File: src/rtl/mem_wb_stage_pkg.sv
// Shared definitions for the MEM/WB pipeline stage.
//   DATA_W  : datapath and memory byte width
//   REG_W   : register-file address width
//   state_e : load sequencer states
package mem_wb_stage_pkg;

    localparam int DATA_W = 8;
    localparam int REG_W  = 5;

    typedef enum logic {
        IDLE = 1'b0,
        WAIT = 1'b1
    } state_e;

endpackage

File: src/rtl/mem_wb_stage_data_mem.sv
// Byte-wide data memory for the MEM stage: combinational read, synchronous write.
// Contents are deliberately not reset.
//   clk     : rising-edge clock
//   we_i    : write enable (already qualified by the caller)
//   addr_i  : byte address, already reduced modulo DEPTH
//   wdata_i : write byte
//   rdata_o : read byte at addr_i (same-cycle)
module data_mem
    import mem_wb_stage_pkg::*;
#(
    parameter int DEPTH  = 256,
    parameter int ADDR_W = 8
) (
    input  logic              clk,
    input  logic              we_i,
    input  logic [ADDR_W-1:0] addr_i,
    input  logic [DATA_W-1:0] wdata_i,
    output logic [DATA_W-1:0] rdata_o
);

    logic [DATA_W-1:0] mem_q [DEPTH];

    // Synchronous byte write.
    always_ff @(posedge clk) begin
        if (we_i) begin
            mem_q[addr_i] <= wdata_i;
        end
    end

    assign rdata_o = mem_q[addr_i];

endmodule

File: src/rtl/mem_wb_stage.sv
// MEM stage with multi-cycle loads plus the MEM/WB pipeline register.
//   clk, reset           : clock, synchronous active-high reset
//   result_out_alu       : ALU result / memory address from EX/MEM
//   writedata_out        : store data from EX/MEM
//   rd                   : destination register from EX/MEM
//   Memread..Regwrite    : control bits from EX/MEM
//   stall                : hold request to EX/MEM (combinational)
//   readdata_wb, alu_wb  : registered load data and ALU result
//   rd_wb, Memtoreg_wb,
//   Regwrite_wb          : registered control
//   wb_data              : write-back value, also the forwarding source
//   err                  : sticky flag for Memread and Memwrite together
module mem_wb_stage
    import mem_wb_stage_pkg::*;
#(
    parameter int DEPTH    = 256,
    parameter int LOAD_LAT = 2
) (
    input  logic              clk,
    input  logic              reset,
    input  logic [DATA_W-1:0] result_out_alu,
    input  logic [DATA_W-1:0] writedata_out,
    input  logic [REG_W-1:0]  rd,
    input  logic              Memread,
    input  logic              Memtoreg,
    input  logic              Memwrite,
    input  logic              Regwrite,
    output logic              stall,
    output logic [DATA_W-1:0] readdata_wb,
    output logic [DATA_W-1:0] alu_wb,
    output logic [REG_W-1:0]  rd_wb,
    output logic              Memtoreg_wb,
    output logic              Regwrite_wb,
    output logic [DATA_W-1:0] wb_data,
    output logic              err
);

    localparam int                CNT_W    = (LOAD_LAT > 1) ? $clog2(LOAD_LAT) : 1;
    localparam int                ADDR_W   = (DEPTH > 1) ? $clog2(DEPTH) : 1;
    localparam logic [CNT_W-1:0]  CNT_INIT = CNT_W'((LOAD_LAT > 1) ? LOAD_LAT - 2 : 0);
    localparam logic [31:0]       DEPTH_U  = 32'(DEPTH);

    state_e             state_q, state_d;
    logic [CNT_W-1:0]   cnt_q, cnt_d;
    logic               err_q, err_d;
    logic [DATA_W-1:0]  readdata_q, readdata_d;
    logic [DATA_W-1:0]  alu_q, alu_d;
    logic [REG_W-1:0]   rd_q, rd_d;
    logic               mtr_q, mtr_d;
    logic               rw_q, rw_d;

    logic               stall_s;
    logic               mem_we_s;
    logic [ADDR_W-1:0]  mem_addr_s;
    logic [DATA_W-1:0]  mem_rdata_s;

    // Address wraps modulo DEPTH; an illegal load+store is treated as a load,
    // so the write is dropped whenever Memread is set.
    assign mem_addr_s = ADDR_W'(32'(result_out_alu) % DEPTH_U);
    assign mem_we_s   = Memwrite & ~Memread & ~reset;

    data_mem #(
        .DEPTH  (DEPTH),
        .ADDR_W (ADDR_W)
    ) u_data_mem (
        .clk     (clk),
        .we_i    (mem_we_s),
        .addr_i  (mem_addr_s),
        .wdata_i (writedata_out),
        .rdata_o (mem_rdata_s)
    );

    // Load sequencer next state and stall. The IDLE cycle of a load counts
    // as the first stall cycle, so WAIT starts with LOAD_LAT-2 remaining.
    always_comb begin
        state_d = state_q;
        cnt_d   = cnt_q;
        stall_s = 1'b0;
        if (reset) begin
            state_d = IDLE;
            cnt_d   = '0;
            stall_s = 1'b0;
        end else begin
            case (state_q)
                IDLE: begin
                    if (Memread && (LOAD_LAT > 1)) begin
                        stall_s = 1'b1;
                        state_d = WAIT;
                        cnt_d   = CNT_INIT;
                    end else begin
                        state_d = IDLE;
                    end
                end
                WAIT: begin
                    if (cnt_q != '0) begin
                        stall_s = 1'b1;
                        cnt_d   = cnt_q - CNT_W'(1);
                    end else begin
                        state_d = IDLE;
                    end
                end
                default: begin
                    state_d = IDLE;
                    cnt_d   = '0;
                end
            endcase
        end
    end

    // MEM/WB next value: full capture when not stalling, bubble with held data otherwise.
    always_comb begin
        err_d = err_q | (Memread & Memwrite);
        if (stall_s) begin
            readdata_d = readdata_q;
            alu_d      = alu_q;
            rd_d       = '0;
            mtr_d      = 1'b0;
            rw_d       = 1'b0;
        end else begin
            readdata_d = mem_rdata_s;
            alu_d      = result_out_alu;
            rd_d       = rd;
            mtr_d      = Memtoreg;
            rw_d       = Regwrite;
        end
    end

    // State, counter, error flag and MEM/WB register.
    always_ff @(posedge clk) begin
        if (reset) begin
            state_q    <= IDLE;
            cnt_q      <= '0;
            err_q      <= 1'b0;
            readdata_q <= '0;
            alu_q      <= '0;
            rd_q       <= '0;
            mtr_q      <= 1'b0;
            rw_q       <= 1'b0;
        end else begin
            state_q    <= state_d;
            cnt_q      <= cnt_d;
            err_q      <= err_d;
            readdata_q <= readdata_d;
            alu_q      <= alu_d;
            rd_q       <= rd_d;
            mtr_q      <= mtr_d;
            rw_q       <= rw_d;
        end
    end

    assign stall       = stall_s;
    assign readdata_wb = readdata_q;
    assign alu_wb      = alu_q;
    assign rd_wb       = rd_q;
    assign Memtoreg_wb = mtr_q;
    assign Regwrite_wb = rw_q;
    assign err         = err_q;
    assign wb_data     = mtr_q ? readdata_q : alu_q;

endmodule
File: config.mk
export PLATFORM = asap7
export DESIGN_NAME = mem_wb_stage
export DESIGN_NICKNAME = d
export VERILOG_FILES = /design/src/rtl/mem_wb_stage_pkg.sv /design/src/rtl/mem_wb_stage_data_mem.sv /design/src/rtl/mem_wb_stage.sv
export SDC_FILE = /design/constraint.sdc
export NUM_CORES = 2
export LEC_CHECK = 0
export ABC_AREA = 0
export BUFFER_PORTS_ARGS = -buffer_cell BUFx2_ASAP7_75t_R
export CAP_MARGIN = 10
export CORE_ASPECT_RATIO = 1.5
export CORE_MARGIN = 1
export CORE_UTILIZATION = 63
export CORNER = WC
export DETAILED_ROUTE_END_ITERATION = 10
export PLACE_DENSITY_LB_ADDON = 0.2
export SLEW_MARGIN = 15
export SYNTH_ARGS = -nofsm -noshare
export SYNTH_HDL_FRONTEND = slang
export SYNTH_SLANG_ARGS = --single-unit
export TNS_END_PERCENT = 30
File: constraint.sdc
# times in ps, capacitances in fF
create_clock -name clk -period 680 [get_ports clk]
set_input_delay 68 -clock clk [delete_from_list [all_inputs] [get_ports clk]]
set_output_delay 68 -clock clk [all_outputs]
set_load 0.5 [all_outputs]
## Word-level counts from Yosys, hierarchy flattened

Memories as Yosys holds them, arrays and structs flattened. A register that Yosys moved wholly into a read port is not among the register bits.
Index checks and enable logic that the tools add are counted.

- Flip-flop bits (word level): 18
- Memories kept: 1
- Word-level logic and storage cells: 29
- Input port bits: 27
- Output and inout port bits: 33
- Memory bits (writable): 2048

- Add/subtract/negate cells: 1
- Muxes and demuxes: 10
- Bitwise operators: 7
- Reduce and logical (&&, ||, !) cells: 2
- Equality and inequality tests: 1

Memory list:

| memory | depth | width | rd ports | clocked after Yosys merged registers in | write ports | RTL line | source |
|---|---|---|---|---|---|---|---|
| u_data_mem.mem_q | 256 | 8 | 1 | 1 | 1 | mem_wb_stage_data_mem.sv:21 | `logic [DATA_W-1:0] mem_q [DEPTH];` |

Operators with widths:

| operator | number |
|---|---|
| $mux W8 | 1 |
| $mux W1 | 7 |
| $pmux W1 S2 | 2 |
| $and A1 B1 Y1 | 3 |
| $not A1 Y1 | 3 |
| $ne A2 B2 Y1 const B | 1 |
| $reduce_or A2 Y1 | 1 |
| $logic_not A1 Y1 | 1 |
| $or A1 B1 Y1 | 1 |
| $sub A1 B1 Y1 const B | 1 |

## Logic depth before layout (Yosys ltp)

- Depth in word-level cells: 5
- Gate-level depth with buffers: 12
- Mapped depth without buffers: 8

## By module

Synthesis repeated with hierarchy kept, for this count alone.

- Cells, all modules: 11105
- Area, all modules: 1400.890 sq um

By module, submodules not included:

| module | cells each | sequential area each (sq um) | area an instance (sq um) | instances |
|---|---|---|---|---|
| data_mem | 10969 | 597.197 | 1383.205 | 1 |
| mem_wb_stage | 136 | 7.290 | 17.686 | 1 |

## Worst setup path before layout

OpenSTA, ideal clock, no wires.

- Kind: input to register
- Start point: in result_out_alu[1]
- End point: reg readdata_q[2] (netlist: readdata_wb[2]) (read register of u_data_mem.mem_q)
- Cell stages on the path: 11
- Buffers on the path: 5
- Setup slack: 124.1 ps
- Arrival time: 547.5 ps
- Path through: BUFx6f > BUFx12f > BUFx4f > BUFx3 > OA211x2 > OR3x1 > AO32x1 > OR4x1 > OR4x1 > OA211x2 > BUFx2

RTL lines:

| what | RTL line | source |
|---|---|---|
| start, declared | mem_wb_stage.sv:21 | `input logic [DATA_W-1:0] result_out_alu,` |
| end, declared | mem_wb_stage.sv:46 | `logic [DATA_W-1:0] readdata_q, readdata_d;` |

==> flow_summary.json <==
{
  "post_synth_instance_area_mm2": 0.00141,
  "finalCriticalPeriod_ps": 582,
  "synth_async_sr_flop_share_pct": 0,
  "worstPathCellList": "BUFx8 > BUFx6f > BUFx6f > NAND2x1 > OA211x2 > AO21x1 > AO32x1 > AO21x1 > OR5x1 > OR3x1 > AO221x1",
  "drive_gt1_share_pct": 18.7,
  "yosys_warnings": 1,
  "route.detailed.wl_per_inst_um": 2.96,
  "drv_cap": 0,
  "detail_route.drc_violations": 0,
  "groute.usage.overall_pct": 16.4,
  "worst_ep_required_time_ps": 812,
  "die_height_um": 59.9,
  "die_width_um": 40.6,
  "run_status": "finished clean",
  "yosys-top-cells-count": "AO21x1_ASAP7_75t_R (2097), DFFHQNx1_ASAP7_75t_R (2073), NOR2x1_ASAP7_75t_R (1987), NAND2x1_ASAP7_75t_R (1035), INVx1_ASAP7_75t_R (1021)",
  "fin_crit_sh_pct": 85.6,
  "post_synth.cell_area_avg_um2": 0.123,
  "totalWireLength_mm": 34.6,
  "placement_rows": 214,
  "synth_top_area_share_pct": 43.0,
  "critical_path_arrival_ps": 714,
  "multi_input_area_um2": 679,
  "slew_headroom_pct": 14.8,
  "startpoint_type": "primary input",
  "worstSkewPairLatency_ps": 152,
  "vdd_ir_max_v": 0.00354,
  "cts-buffers-inserted": 102,
  "timing_max_transition_violations_final": 0,
  "crit_path_top_delay_cell": "OR5x1_ASAP7_75t_R",
  "count_of_distinct_cell_types_in_the_synthesized_netlist": 29,
  "antenna-diode-count": 0,
  "hold_path.class": "primary input to flip-flop",
  "yosys.area.top_type": "DFFHQNx1_ASAP7_75t_R",
  "detailed_placement_wirelength_estimate_mm": 22.8,
  "antenna_violating_nets_post_route": 0,
  "floorplan.initialDensity_pct": 63.2,
  "critical_path.max_stage_delay_ps": 75,
  "cts.reportedPaths.clkPinSlew_ps": 26,
  "port_buffers": 59,
  "clock_skew_ps": 20.2,
  "fmax_ghz": 1.72,
  "core_mm2": 0.00222,
  "dieArea_mm2": 0.00243,
  "clock_tree_root": "BUFx16f_ASAP7_75t_R",
  "synthMostInstantiatedCell": "AO21x1_ASAP7_75t_R",
  "global_route_wire_length_before_repair_mm": 50.1,
  "vias_per_cell": 8.37,
  "layout.area.seq_um2": 604,
  "pin_count": 60,
  "grt_max_degree": 86,
  "synth_area_leaders": "DFFHQNx1_ASAP7_75t_R (43%), AO21x1_ASAP7_75t_R (13%), NOR2x1_ASAP7_75t_R (12%)",
  "crit_fanout": 33,
  "cts-htree-levels": 3,
  "pwr_density_cell_mw_per_mm2": 4200,
  "syn-num-nets": 11500,
  "finalWeightedCongestion": 0.612,
  "drtPass1Iterations": 7,
  "initialDrtViolationCount": 2671,
  "synthFlopType": "DFFHQNx1_ASAP7_75t_R",
  "timing.reg2reg.setup_slack_ps": 125,
  "tritoncts_num_sinks": 2073,
  "grt_pass1_vias": 85600,
  "finish.utilization_pct": 65.3,
  "flop_and_latch_count_out_of_synthesis": 2073,
  "finalSetupViolations": 0,
  "endpoint_kind": "flip-flop",
  "synth_seq_area_share_pct": 43.0,
  "total_congestion_overflow_after_global_routing": 0,
  "area_growth_pct": 3.37,
  "final-hold-violation-count": 0,
  "post_synth_inst_count": 11500,
  "setup_repair_after_global_routing_missed_its_margin": "no",
  "worst_slew_pin_tran_ps": 272,
  "cts_tree": "done",
  "vias": 97700,
  "worst-setup-path-type": "primary input to flip-flop",
  "fill_cells": 11300,
  "fin_nets": 11100,
  "cts_resized": 0,
  "cts_buffer_depth": 3,
  "power_leakage_nw": 17600,
  "p_total_mw": 6.11
}
==> path summary, 6_finish.rpt <==
path,startpoint,to,cells past startpoint
max,result_out_alu[1],readdata_wb[1],11
min,writedata_out[6],u_data_mem.mem_q[74][6],3
max reg2reg,u_data_mem.mem_q[162][6],readdata_wb[6],7
min reg2reg,u_data_mem.mem_q[193][3],u_data_mem.mem_q[193][3],2
==> report_power, final <==
group	switching (mW)	total, mW	internal (mW)
Combinational	0.302	0.583	0.272
Sequential	0.0599	3.04	2.97
Clock	0.989	2.49	1.49
==> layer usage <==
metal	vias up	wire length (µm)	track usage (%)
M6	11	18	0.00505
M1	37000	-	-
M4	572	4410	3.37
M5	26	1180	3.69
M7	-	32	0.110
M2	53400	10800	35.1
M3	6748	18100	37.0
==> metrics by stage <==
stage / area, µm² / instances / setup TNS, ps / worst slack [ps] / hold WS, ps
floorplan: 1410 / 11500 / 0 / 124 / 78.9
global placement: 1390 / 11400 / -80.7 / -26.7 / 96.0
detailed placement: 1390 / 11400 / -83.1 / -27.0 / 96.0
CTS: 1450 / 11700 / 0 / 117 / 2.70
global route: 1450 / 11700 / 0 / 95.1 / 10.8
finish: 1450 / 11700 / 0 / 97.9 / 23.8
==> repair_timing <==
action,4_1_cts,5_1_grt
setup buffers,0,0
hold buffers,37,0
endpoints found under the hold margin,215,0
==> critical path: cells and delay by family <==
family | cells | cell delay, ps
and+or+nand+nor | 3 | 154
AOI/OAI and AO/OA | 5 | 267
buffers and inverters | 3 | 185
==> flip-flops by register name, summed over array words and instances, names as in the netlist <==
| register | cells |
|---|---|
| readdata_wb | 8 |
| Memtoreg_wb | 1 |
| err | 1 |
| state_q | 1 |
| Regwrite_wb | 1 |
| rd_wb | 5 |
| alu_wb | 8 |
| u_data_mem.mem_q | 2048 |
==> logic make-up (layout without fill, tap and decap cells) <==
logic type / count (synthesis) / in the layout / synth area share (%)
and+or+nand+nor: 4039 / 4039 / 25.2
AOI/OAI and AO/OA: 3295 / 3295 / 23.1
buffers and inverters: 2052 / 1727 / 8.75
DFF: 2073 / 2073 / 43.0
==> layout by cell type, fill, tap and decap left out, drive strengths merged, types with 3 or more instances in the layout <==
cell type / synthesis / layout
AO32: 25 / 25
OA33: 59 / 59
AND4: 34 / 34
NOR2: 1987 / 1987
OR2: 35 / 35
OA21: 74 / 74
OA211: 988 / 988
BUF: 1029 / 679
OR3: 410 / 410
AO221: 4 / 4
DFFHQN: 2073 / 2073
NAND2: 1035 / 1035
AND3: 300 / 300
AO22: 10 / 10
OR4: 25 / 25
AO21: 2097 / 2097
AO33: 7 / 7
INV: 1023 / 1047
OAI21: 28 / 28
AND2: 210 / 210
OR5: 3 / 3
==> final cells by class <==
type,instances,share of cell area [%]
Inverter,1023,3.09
Clock buffer,164,3.94
Tap cell,536,1.08
Multi-Input combinational cell,7334,46.7
Clock inverter,25,0.181
Timing Repair Buffer,515,3.43
Sequential cell,2073,41.6
Note: power is estimated with default switching activity, not from simulation.
